$ cat src/rtl/mult_pkg.sv
// Shared types and defaults for the shift-and-add multiplier.
// State encodings are fixed binary so the state register width is 2.
package mult_pkg;

  localparam int DEFAULT_WIDTH = 4;
  localparam int STATE_BITS    = 2;

  typedef enum logic [STATE_BITS-1:0] {
    S_IDLE = 2'b00,
    S_LOAD = 2'b01,
    S_RUN  = 2'b10,
    S_DONE = 2'b11
  } mult_state_t;

endpackage

$ cat src/rtl/mult_fsm_state_reg.sv
// N-bit state register built from independent per-bit flops.
// Asynchronous active-low reset clears every bit.
module state_reg #(
  parameter int N = 2
) (
  input  logic         clk,
  input  logic         reset,
  input  logic [N-1:0] next_state,
  output logic [N-1:0] state
);

  for (genvar i = 0; i < N; i++) begin : g_bit
    always_ff @(posedge clk or negedge reset) begin
      if (!reset) state[i] <= 1'b0;
      else        state[i] <= next_state[i];
    end
  end

endmodule

$ cat src/rtl/mult_fsm.sv
// Sequential unsigned shift-and-add multiplier, WIDTH iterations.
// Moore controller with outputs decoded from the registered state.
module mult_fsm
  import mult_pkg::*;
#(
  parameter int WIDTH = DEFAULT_WIDTH
) (
  input  logic               clk,
  input  logic               reset,
  input  logic               start,
  input  logic [WIDTH-1:0]   multiplicand,
  input  logic [WIDTH-1:0]   multiplier,
  output logic               busy,
  output logic               done,
  output logic [2*WIDTH-1:0] product
);

  localparam int CW = $clog2(WIDTH) + 1;
  localparam int AW = 2 * WIDTH + 1;

  logic [STATE_BITS-1:0] state_q;
  mult_state_t           state;
  mult_state_t           next_state;

  logic [WIDTH-1:0]   a_reg;
  logic [AW-1:0]      acc;
  logic [CW-1:0]      count;
  logic [WIDTH:0]     addend;
  logic [WIDTH:0]     sum;
  logic [2*WIDTH-1:0] shifted;
  logic               last;

  state_reg #(
    .N(STATE_BITS)
  ) u_state (
    .clk        (clk),
    .reset      (reset),
    .next_state (next_state),
    .state      (state_q)
  );

  assign state = mult_state_t'(state_q);

  assign last    = (count == CW'(WIDTH - 1));
  assign addend  = acc[0] ? {1'b0, a_reg} : '0;
  assign sum     = acc[2*WIDTH:WIDTH] + addend;
  assign shifted = {sum, acc[WIDTH-1:1]};

  always_comb begin
    next_state = state;
    unique case (state)
      S_IDLE: next_state = start ? S_LOAD : S_IDLE;
      S_LOAD: next_state = S_RUN;
      S_RUN:  next_state = last ? S_DONE : S_RUN;
      S_DONE: next_state = S_IDLE;
    endcase
  end

  assign busy = (state == S_LOAD) || (state == S_RUN);
  assign done = (state == S_DONE);

  // Carry lands in sum[WIDTH]; the zero above it keeps acc's MSB clear.
  always_ff @(posedge clk or negedge reset) begin
    if (!reset) begin
      a_reg   <= '0;
      acc     <= '0;
      count   <= '0;
      product <= '0;
    end else begin
      unique case (state)
        S_LOAD: begin
          a_reg <= multiplicand;
          acc   <= {{(WIDTH+1){1'b0}}, multiplier};
          count <= '0;
        end
        S_RUN: begin
          acc   <= {1'b0, shifted};
          count <= count + CW'(1);
          if (last) product <= shifted;
        end
        default: ;
      endcase
    end
  end

endmodule

$ cat config.mk
export PLATFORM = ihp-sg13g2
export DESIGN_NAME = mult_fsm
export DESIGN_NICKNAME = d
export VERILOG_FILES = /design/src/rtl/mult_pkg.sv /design/src/rtl/mult_fsm_state_reg.sv /design/src/rtl/mult_fsm.sv
export SDC_FILE = /design/constraint.sdc
export NUM_CORES = 1
export LEC_CHECK = 0
export BUFFER_PORTS_ARGS = -buffer_cell sg13g2_buf_2
export CAP_MARGIN = 20
export CORE_MARGIN = 25
export CORE_UTILIZATION = 40
export CTS_BUF_LIST = sg13g2_buf_16
export CTS_CLUSTER_DIAMETER = 120
export DETAILED_ROUTE_END_ITERATION = 10
export GPL_TIMING_DRIVEN = 0
export PLACE_DENSITY = 0.69
export SETUP_SLACK_MARGIN = 0.02
export SYNTH_ARGS = -nofsm -noshare
export SYNTH_HDL_FRONTEND = slang
export SYNTH_HIERARCHICAL = 1
export SYNTH_SLANG_ARGS = --single-unit
export TNS_END_PERCENT = 30
$ cat constraint.sdc
create_clock -name clk -period 1.26 [get_ports clk]
set_input_delay 0.126 -clock clk [delete_from_list [all_inputs] [get_ports clk]]
set_output_delay 0.126 -clock clk [all_outputs]
set_load 0.02 [all_outputs]
Word-level counts from Yosys, hierarchy flattened
Cells that the tools add are included.

Eq/ne operators: 4. Reduce and logical (&&, ||, !) cells: 4. Add/subtract/negate cells: 2. Muxes and demuxes: 6.

Operators by type and width (count): $pmux W9 S2 (1); $pmux W2 S4 (1); $pmux W3 S2 (1); $add A5 B4 Y5 (1); $eq A2 B2 Y1 const B (2); $mux W4 (1); $add A3 B1 Y3 const B (1); $eq A3 B2 Y1 const B (1); $eq A2 B1 Y1 const B (1); $logic_not A2 Y1 (1); $mux W1 (2); $reduce_and A2 Y1 (1); $reduce_bool A2 Y1 (1); $logic_or A1 B1 Y1 (1).

Register bits: 26. Output and inout bits: 10. Bits of input ports: 11.

Longest topological paths before layout
Gate-level depths: netlist of the first run.

Depth after elaboration: 3. Mapped depth: 6. Depth with buffers taken out: 6.

By module
Netlist of the first run, hierarchy kept.

By module, submodules not included: mult_fsm (cells each 128, times used 1, area an instance 2204.4 um2, seq. area each 1126.7 um2); state_reg (cells each 2, times used 1, area an instance 98.0 um2, seq. area each 98.0 um2).

Worst setup path before layout of the first run
Ideal clock, no wire load.

Path type: register -> register. Start: register acc[4]. End: register acc[6]. Clock period less this slack: 1.036 ns. Path buffers: 0. Slack: 0.224 ns. Cell stages (with the launch flop): 7. Setup time: 0.119 ns. Arrival time: 0.917 ns. Cell sequence: dfrbpq_1 -> a21o_1 -> a21oi_2 -> mux2_1 -> a21o_1 -> xor2_1 -> a21o_1.

Cells in the longest elaborated chain, start to end: 2.

Ends and longest elaborated chain: from (decl) (RTL line mult_fsm.sv:26) `logic [AW-1:0] acc;`; from (signal assigned) (RTL line mult_fsm.sv:73) `acc <= {{(WIDTH+1){1'b0}}, multiplier};`; from (signal assigned) (RTL line mult_fsm.sv:77) `acc <= {1'b0, shifted};`; $add A5 B4 Y5 (RTL line mult_fsm.sv:46) `assign sum = acc[2*WIDTH:WIDTH] + addend;`; $pmux W9 S2 (RTL line mult_fsm.sv:70) `unique case (state)`.

Every way passes these cells. The select of a mux whose other input is x is not followed. A chain may end at the register's enable or synchronous reset.

Final worst setup path of the first run
Start: register u_state.state[0]. End: register product[2].

Cells in the longest elaborated chain, start to end: 2.

Ends and longest elaborated chain: from (decl) (RTL line mult_fsm_state_reg.sv:9) `output logic [N-1:0] state`; from (signal, indexed assignment) (RTL line mult_fsm_state_reg.sv:15) `else state[i] <= next_state[i];`; $eq A2 B2 Y1 (RTL line mult_fsm.sv:70); $reduce_and A2 Y1 (no line); to (signal assigned) (RTL line mult_fsm.sv:79) `if (last) product <= shifted;`; to (decl) (RTL line mult_fsm.sv:15) `output logic [2*WIDTH-1:0] product`.

Every way passes these cells.

==> results of run 1 <==
-- worst max-delay path: stages (launching register included) --
cell and delay [ps]:
dfrbpq_1 170, buf_4 80, buf_2 120, nand2b_2 150, nor3_2 120, buf_2 110, buf_4 120, mux2_1 170
-- cell type report --
class,instances,share of cell area
Buffer,5,0.0167
Clock buffer,5,0.0802
Clock inverter,3,0.00577
Inverter,7,0.0135
Multi-Input combinational cell,93,0.355
Sequential cell,25,0.433
Timing Repair Buffer,31,0.0956
-- worst paths after layout --
path / startpoint / end / slack, ps / cells past startpoint
max: u_state/state[0] / product[2] / 110 / 7
max reg2reg: u_state/state[0] / product[2] / 110 / 7
min: multiplicand[3] / a_reg[3] / 180 / 2
min in group asynchronous: reset / u_state/state[0] / 320 / 2
min reg2reg: product[5] / product[5] / 300 / 2
max in group asynchronous: reset / count[1] / 630 / 3
-- per-stage QoR --
step / hold WS [ps] / worst slack (ps) / utilization
final: 179 / 112 / 0.523
after global routing: 176 / 49.7 / 0.523
after CTS: 172 / 26.6 / 0.519
after detailed placement: 292 / -128 / 0.470
after global placement: 293 / 161 / 0.459
after floorplan: 223 / 224 / -
-- layout by cell type, fill, tap and decap left out --
cell type / netlist / final
and3_1: 1 / 1
a22oi_1: 2 / 2
a21oi_1: 7 / 7
a21oi_2: 1 / 1
a221oi_1: 1 / 1
buf_2: 2 / 23
o21ai_1: 16 / 16
mux2_1: 11 / 11
nor2b_2: 1 / 1
nor3_1: 5 / 5
inv_1: 7 / 10
nand3b_1: 2 / 2
nand3_1: 3 / 3
xor2_1: 3 / 3
dfrbpq_1: 25 / 25
nor3_2: 1 / 1
nand2_1: 13 / 13
nor2_2: 0 / 2
buf_1: 2 / 11
nor2b_1: 3 / 3
buf_4: 1 / 2
a21o_1: 5 / 5
xnor2_1: 3 / 3
nand2b_1: 2 / 1
and2_1: 2 / 2
or3_1: 1 / 1
nor2_1: 10 / 8
buf_16: 0 / 5
nand2b_2: 0 / 1
-- cells by family after synthesis --
logic type             count (synthesis)  synth area share
AND/OR/NAND/NOR                       44             0.166
flip-flops                            25             0.532
AO/OA/AOI/OAI                         32             0.140
XOR/XNOR                               6            0.0378
multiplexers                          11            0.0867
buffers and inverters                 12            0.0370
-- power by group --
group          switching (mW)  total, mW  internal (mW)
clock                   0.245      0.830          0.585
sequential              0.195       1.79           1.59
combinational           0.661       1.22          0.559
total                    1.10       3.84           2.74
-- layer usage --
layer / track usage / up-vias
Metal1: - / 544
Metal2: 0.107 / 472
Metal3: 0.0620 / 12
Metal4: 0 / 0
Metal5: 0 / -
-- timing repair --
| item | 4_1_cts | 5_1_grt |
|---|---|---|
| gates resized for setup | 2 | 4 |
| endpoints found under the setup margin | 8 | 7 |
| gates cloned | 0 | 0 |
| setup buffers | 2 | 1 |
==> impl_metrics.env, run 1 <==
export IMPL_status="complete, no violations"
export IMPL_avgSynthCellArea_sq_um=17.7
export IMPL_routed_wl_um=4420
export IMPL_dieArea_sq_um=15800
export IMPL_drv_fanout=0
export IMPL_wire_per_inst_um=26.2
export IMPL_start_util=0.425
export IMPL_drt_iter0_markers=105
export IMPL_post_route_period_util=0.911
export IMPL_dieWidth_um=126
export IMPL_min_path_type="primary input to register"
export IMPL_clock_path_buffers=2
export IMPL_grt_usage=0.0409
export IMPL_antenna_cells=0
export IMPL_regArea_sq_um=1220
export IMPL_drt_metal2_wl_um=2490
export IMPL_worstSetupStartpointType="register"
export IMPL_grt_pass1_vias=1090
export IMPL_max_cap_violations=0
export IMPL_drc=0
export IMPL_dr_pass1_iters=4
export IMPL_design_core_area_sq_um=5410
export IMPL_ys_seq_elements=25
export IMPL_leakage_nw=179
export IMPL_cts_hold_buf=0
export IMPL_fin_crit_ps=1150
export IMPL_tap_cells=0
export IMPL_grt_max_degree=9
export IMPL_instances_no_fill=169
export IMPL_synth_cell_area_sq_um=2300
export IMPL_drive_gt1_frac=0.213
export IMPL_dr_max_layer_used="Metal4"
export IMPL_ioPinCount=21
export IMPL_placement_rows=19
export IMPL_place_area_sq_um=2540
export IMPL_setup_tns_ps=0
export IMPL_grt_pass1_wl_um=6970
export IMPL_htree_levels=2
export IMPL_relSlewSlack=0.902
export IMPL_final_setup_viol_count=0
export IMPL_drv_slew=0
export IMPL_grt_antenna_before_repair=0
export IMPL_ys_seq_area_frac=0.532
export IMPL_multi_input_area_sq_um=1010
export IMPL_routed_via_count=1028
export IMPL_worst_ir_drop_vdd_uv=5360
export IMPL_hpwl_um=3310
export IMPL_cts_root_buf="buf_16"
export IMPL_clock_sinks=25
export IMPL_synthCells=130
export IMPL_critical_path_max_fanout=8
export IMPL_yosysWarnings=4
export IMPL_path_class="register to register"
export IMPL_required_ps=1280
export IMPL_ys_top_cells_by_count="dfrbpq_1, o21ai_1, nand2_1"
export IMPL_syn_num_nets=141
export IMPL_yosysUniqueCellTypes=26
export IMPL_cts_buffers=5
export IMPL_metal3WireLength_um=1870
export IMPL_worstSkewPairLatency_ps=140
export IMPL_die_height_um=126
export IMPL_fin_area_sq_um=2830
export IMPL_gp_congestion=0.487
export IMPL_metal4_wirelength_um=67
export IMPL_max_freq_mhz=871
export IMPL_cts_clk_slew_worst_paths_ps=20
export IMPL_synth_area_leaders="dfrbpq_1, mux2_1, o21ai_1"
export IMPL_synth_ff_type="dfrbpq_1"
export IMPL_power_density_nw_per_um2=1360
export IMPL_crit_arrival_ps=1170
export IMPL_cp_end_kind="register"
export IMPL_nFillCells=310
export IMPL_finalHoldViolCount=0
export IMPL_io_buffers=20
export IMPL_grt_overflow_total=0
export IMPL_finClkSkew_ps=1.11
export IMPL_tightest_slew_ps=245
export IMPL_yosysTopAreaCellShare=0.532
export IMPL_numPlacedInstances=158
export IMPL_final_net_count=179
export IMPL_area_growth_syn_to_layout_pct=22.9
export IMPL_power_mw=3.84
export IMPL_vias_per_cell=6.08
export IMPL_ant_nets=0
export IMPL_rsz0062_at_grt="no"
export IMPL_cts_tree="built"
export IMPL_yosysMostFrequentCell="dfrbpq_1"
export IMPL_post_synth_top_area_cell="dfrbpq_1"
(Power assumes the default switching activity.)
==> inputs of run 2 (changes only) <==
Settings changed: ABC_AREA set to 1, GPL_ROUTABILITY_DRIVEN set to 0, PLACE_DENSITY 0.69 to 0.7.
==> run 2 against run 1 <==
  * Global-route usage is 0.069 points lower
  * Area after synthesis shrank 9.0%
  * Final area fell by 6.9%
  * Via count decreased by 14%
  * Combinational power down 19%
  * Fmax down 0.72%
  * Sequential share of layout area up 3.2 points
  * Sequential power decreased by 3%
  * Worst setup slack worse by 8.3 ps
  * Clock power fell by 1%
  * Clock skew decreased by 0.68 ps
  * Critical path type unchanged
  * Highest routed layer unchanged
==> impl_metrics.env, run 2 <==
export IMPL_status="complete, no violations"
export IMPL_metal3WireLength_um=1760
export IMPL_final_common_cell="dfrbpq_1"
export IMPL_cts_buffers=5
export IMPL_grt_pass1_wl_um=6160
export IMPL_synth_area_leaders="dfrbpq_1, nand2_1, mux2_1"
export IMPL_fin_crit_ps=1160
export IMPL_final_setup_viol_count=0
export IMPL_avgSynthCellArea_sq_um=17.9
export IMPL_synth_xor_area_frac=0.0208
export IMPL_cts_hold_buf=0
export IMPL_synthCells=117
export IMPL_yosys_mux_area_fraction=0.0520
export IMPL_worstSetupStartpointType="register"
export IMPL_synth_cell_area_sq_um=2100
export IMPL_start_util=0.431
export IMPL_tightest_slew_ps=232
export IMPL_grt_overflow_total=0
export IMPL_finalHoldViolCount=0
export IMPL_grt_antenna_before_repair=0
export IMPL_dr_pass1_iters=4
export IMPL_ff2ff_path_depth=9
export IMPL_syn_num_nets=128
export IMPL_crit_arrival_ps=1180
export IMPL_yosysMostFrequentCell="dfrbpq_1"
export IMPL_rsz0062_at_grt="yes"
export IMPL_dieWidth_um=122
export IMPL_drc=0
export IMPL_min_path_type="primary input to register"
export IMPL_drive_gt1_frac=0.285
export IMPL_vias_per_cell=5.63
export IMPL_ioPinCount=21
export IMPL_power_density_nw_per_um2=1350
export IMPL_synth_comb_area_leader="simple AND/OR/NAND/NOR gates"
export IMPL_grt_pass1_vias=1001
export IMPL_ys_top_cells_by_count="dfrbpq_1, nand2_1, inv_1"
export IMPL_yosysTopAreaCellShare=0.584
export IMPL_crit_family="buffers and inverters"
export IMPL_cts_root_buf="buf_16"
export IMPL_hold_end="a_reg[1]"
export IMPL_drv_slew=0
export IMPL_relSlewSlack=0.908
export IMPL_placement_rows=18
export IMPL_dieArea_sq_um=15000
export IMPL_grt_usage=0.0402
export IMPL_clock_sinks=25
export IMPL_design_core_area_sq_um=4870
export IMPL_synth_compound_area_frac=0.0891
export IMPL_post_synth_top_area_cell="dfrbpq_1"
export IMPL_worst_ir_drop_vdd_uv=13000
export IMPL_clock_path_buffers=2
export IMPL_path_class="register to register"
export IMPL_utilization=0.541
export IMPL_cp_end_kind="register"
export IMPL_tap_cells=0
export IMPL_yosysWarnings=4
export IMPL_routed_via_count=889
export IMPL_r2r_slack_ps=100
export IMPL_critPathBufInv=5
export IMPL_timing_final_ws_setup_ps=104
export IMPL_worstSkewPairLatency_ps=140
export IMPL_cts_tree="built"
export IMPL_io_buffers=20
export IMPL_metal4_wirelength_um=65
export IMPL_die_height_um=122
export IMPL_dr_max_layer_used="Metal4"
export IMPL_cp_slowest_cell="dfrbpq_1"
export IMPL_final_net_count=168
export IMPL_post_route_period_util=0.917
export IMPL_synth_simple_area_share=0.187
export IMPL_crit_path_cell_trace="inv_4 > nor2_2 > buf_4 > inv_4 > nor3_2 > buf_8 > buf_2 > nand3_1 > nand2_1"
export IMPL_drv_fanout=0
export IMPL_holdCritStartpoint="multiplicand[1]"
export IMPL_ys_seq_area_frac=0.584
export IMPL_timing_rr_start="u_state/state[1]"
export IMPL_ys_seq_elements=25
export IMPL_grt_max_degree=9
export IMPL_area_growth_syn_to_layout_pct=25.6
export IMPL_cts_clk_slew_worst_paths_ps=20
export IMPL_path_common_cell="inv_4"
export IMPL_routed_wl_um=3820
export IMPL_wire_per_inst_um=24.2
export IMPL_layout_common_cells="dfrbpq_1, buf_2, nand2_1, inv_1"
export IMPL_critical_path_max_fanout=8
export IMPL_leakage_nw=156
export IMPL_antenna_cells=0
export IMPL_min_path_cells=2
export IMPL_reg2reg_to="product[6]"
export IMPL_hpwl_um=2970
export IMPL_drt_metal2_wl_um=2000
export IMPL_ant_nets=0
export IMPL_max_cap_violations=0
export IMPL_drt_iter0_markers=33
export IMPL_finClkSkew_ps=0.432
export IMPL_dpl_worst_slack_ps=-156
export IMPL_synth_ff_type="dfrbpq_1"
export IMPL_max_stage_delay_ps=230
export IMPL_required_ps=1280
export IMPL_htree_levels=2
export IMPL_yosysUniqueCellTypes=17
export IMPL_max_freq_mhz=865
==> run 2: cell types whose count changed in the layout (fill, tap and decap cells not counted), sizes merged, moves of 3 or more <==
cell,before,now
nand2,13,24
nor3,6,1
inv,10,18
nor2b,4,1
o21ai,16,8
mux2,11,6
nand3,3,8
a21o,5,0
==> run 2: through the flow <==
step	instance area, sq um	hold slack (ps)	total power [mW]	cells	TNS (ps)
2_1_floorplan	2100	223	2.36	117	0
3_3_place_gp	2280	279	2.63	137	0
3_5_place_dp	2340	285	2.71	146	-660
4_1_cts	2600	169	3.55	155	0
5_1_grt	2630	174	3.74	158	0
6_report	2630	178	3.54	158	0
==> run 2: cells by family (layout without fill, tap and decap cells) <==
logic type | Yosys count | in the layout
flops | 25 | 25
xor+xnor | 3 | 3
compound gates | 20 | 20
mux | 6 | 6
simple gates | 46 | 46
buf+inv | 17 | 58
==> run 2: layer usage <==
metal   vias to the layer above  track usage
Metal5                        -            0
Metal4                        0            0
Metal3                       11       0.0635
Metal2                      398        0.102
Metal1                      480            -
==> run 2: how the worst max path moves through the flow <==
stage	cells after the start	startpoint	slack, ps	to
2_1_floorplan	7	u_state/state[1]	300	product[6]
3_3_place_gp	5	u_state/state[0]	140	busy
3_5_place_dp	9	u_state/state[1]	-160	product[0]
4_1_cts	10	acc[0]	20	acc[7]
5_1_grt	9	u_state/state[1]	1	product[6]
6_report	9	u_state/state[1]	100	product[6]
==> run 2: layout make-up <==
class | instances | area [sq um]
fillers | 279 | 2230
flip-flops and latches | 25 | 1220
multi-input cells | 75 | 735
repair buffers | 33 | 288
clock buffers | 5 | 227
inverters | 15 | 94.3
plain buffers | 2 | 47.2
clock inverters | 3 | 16.3
==> run 2: timing repair <==
action	in CTS	in global routing
setup buffers	1	3
pin swaps	1	3
setup endpoints to repair	7	11
gates resized for setup	4	3
gates cloned	0	0
endpoints found under the hold margin	0	0
==> run 2: where the power goes <==
part / switching (mW) / internal [mW]
sequential: 0.150 / 1.59
combinational: 0.563 / 0.421
clock: 0.236 / 0.585
==> run 2: worst register-to-register path, stage delays in order, from the launching register on <==
cell and delay [ps]:
dfrbpq_1 230, inv_4 40, nor2_2 80, buf_4 150
inv_4 40, nor3_2 130, buf_8 110, buf_2 120
nand3_1 100, nand2_1 40
==> inputs of run 3 (changes only) <==
Settings changed: CORE_AREA set to 25 25 88 91, CORE_MARGIN 25 to unset, CORE_UTILIZATION 40 to unset, DIE_AREA set to 0 0 113 116, PLACE_DENSITY 0.7 to 0.88.
Clock period 1.26 ns to 1.15 ns, I/O delays scaled along.
==> run 3 against run 2 <==
  * Flip-flop and latch count is the same
  * Register-to-register slack lost 20 ps
  * Worst setup slack lost 19 ps
  * Utilization grew 12 points
  * Worst hold slack lost 10 ps
  * Highest routed layer unchanged
==> impl_metrics.env, run 3 (synthesis results as in run 2) <==
export IMPL_clock_sinks=25
export IMPL_area_growth_syn_to_layout_pct=27.3
export IMPL_drt_metal2_wl_um=2120
export IMPL_drv_slew=0
export IMPL_min_path_type="primary input to register"
export IMPL_place_area_sq_um=2340
export IMPL_antenna_cells=0
export IMPL_clock_path_buffers=2
export IMPL_placement_rows=17
export IMPL_routed_wl_um=3730
export IMPL_p_sw_frac=0.265
export IMPL_finalHoldViolCount=0
export IMPL_min_path_cells=2
export IMPL_p_sw_mw=1.05
export IMPL_cts_root_buf="buf_16"
export IMPL_start_util=0.523
export IMPL_layout_common_cells="dfrbpq_1, buf_2, nand2_1, inv_1, a21oi_1"
export IMPL_ant_nets=0
export IMPL_cts_buffers=5
export IMPL_cts_tree="built"
export IMPL_path_class="register to register"
export IMPL_ioPinCount=21
export IMPL_power_density_nw_per_um2=1480
export IMPL_grt_overflow_total=0
export IMPL_drc=0
export IMPL_post_route_period_util=0.926
export IMPL_grt_pass1_vias=972
export IMPL_design_core_area_sq_um=4010
export IMPL_drive_gt1_frac=0.306
export IMPL_cp_slowest_cell="dfrbpq_1"
export IMPL_fin_crit_ps=1070
export IMPL_status="complete, no violations"
export IMPL_grt_pass1_wl_um=6000
export IMPL_max_cap_violations=0
export IMPL_holdWs_ps=168
export IMPL_timing_rr_start="acc[0]"
export IMPL_required_ps=1150
export IMPL_final_common_cell="dfrbpq_1"
export IMPL_vias_per_cell=5.75
export IMPL_grt_max_degree=9
export IMPL_metal4_wirelength_um=44
export IMPL_critical_path_max_fanout=8
export IMPL_tightest_slew_ps=229
export IMPL_crit_arrival_ps=1060
export IMPL_final_setup_viol_count=0
export IMPL_hpwl_um=2840
export IMPL_relSlewSlack=0.909
export IMPL_hold_end="a_reg[1]"
export IMPL_htree_levels=2
export IMPL_holdCritStartpoint="multiplicand[1]"
export IMPL_combPwrFrac=0.288
export IMPL_routed_via_count=902
export IMPL_grt_antenna_before_repair=0
export IMPL_worstSetupStartpointType="register"
export IMPL_critPathBufInv=3
export IMPL_p_int_mw=2.90
export IMPL_drt_iter0_markers=69
export IMPL_fin_area_sq_um=2670
export IMPL_dr_pass1_iters=4
export IMPL_crit_family="compound AO/OA/AOI/OAI gates"
export IMPL_nFillCells=207
export IMPL_instances_no_fill=157
export IMPL_drv_fanout=0
export IMPL_tap_cells=0
export IMPL_crit_start="acc[0]"
export IMPL_worstSkewPairLatency_ps=130
export IMPL_cts_clk_slew_worst_paths_ps=20
export IMPL_crit_path_cell_trace="buf_8 > buf_8 > nand3_1 > o21ai_1 > buf_1 > xnor2_1 > o21ai_1"
export IMPL_rsz0062_at_grt="no"
export IMPL_ff2ff_path_depth=7
export IMPL_max_stage_delay_ps=180
export IMPL_dieWidth_um=113
export IMPL_wire_per_inst_um=23.8
export IMPL_die_height_um=116
export IMPL_final_net_count=167
export IMPL_finClkSkew_ps=1.21
export IMPL_io_buffers=20
export IMPL_max_freq_mhz=939
export IMPL_numPlacedInstances=145
export IMPL_metal3WireLength_um=1570
export IMPL_reg2reg_to="acc[5]"
export IMPL_cp_end_kind="register"
export IMPL_grt_usage=0.0436
export IMPL_cts_hold_buf=0
export IMPL_clkPwrFrac=0.229
export IMPL_pwr_share_seq=0.483
export IMPL_leakage_nw=102
export IMPL_worst_ir_drop_vdd_uv=11100
export IMPL_dieArea_sq_um=13100
export IMPL_r2r_slack_ps=80
## run 3: what timing repair did
| action | CTS | global route |
|---|---|---|
| gates resized for setup | 7 | 8 |
| pin swaps | 3 | 3 |
| setup endpoints to repair | 17 | 10 |
| setup buffers | 3 | 1 |
## run 3: how the worst max path moves through the flow
| stage | endpoint | slack, ps | cells after the start |
|---|---|---|---|
| 6_report | acc[5] | 80 | 7 |
| 5_1_grt | product[6] | 20 | 9 |
| 4_1_cts | busy | 3 | 6 |
| 3_5_place_dp | product[6] | -230 | 9 |
| 3_3_place_gp | product[6] | 70 | 7 |
| 2_1_floorplan | product[6] | 190 | 7 |
## run 3: power groups by stage
| stage | logic, mW | clock network, mW | registers, mW |
|---|---|---|---|
| 2_1_floorplan | 0.641 | 0 | 1.94 |
| 6_report | 1.14 | 0.902 | 1.91 |
| 3_3_place_gp | 0.970 | 0 | 1.89 |
| 5_1_grt | 1.25 | 0.946 | 1.94 |
| 3_5_place_dp | 1.03 | 0 | 1.91 |
| 4_1_cts | 1.07 | 0.911 | 1.91 |
## run 3: area by class of cell
class	instances	area (sq um)	area share
Buffer	2	47.2	0.0177
Clock buffer	5	227	0.0850
Clock inverter	3	16.3	0.00612
Inverter	15	94.3	0.0354
Multi-Input combinational cell	75	738	0.277
Sequential cell	25	1230	0.460
Timing Repair Buffer	32	318	0.119
## run 3: layer usage
layer   GRT usage  share of wire  up-vias
Metal3     0.0647           0.42       10
Metal2      0.115           0.57      407
Metal5          0              0        -
Metal4          0          0.012        0
Metal1          -              -      485
## run 3: metrics by stage
step	setup slack [ps]	utilization	setup TNS, ps	power, mW
floorplan	190	-	0	2.58
global placement	66.4	0.568	0	2.86
detailed placement	-231	0.582	-1420	2.94
CTS	2.62	0.653	0	3.89
global route	22.9	0.665	0	4.14
finish	84.6	0.665	0	3.94
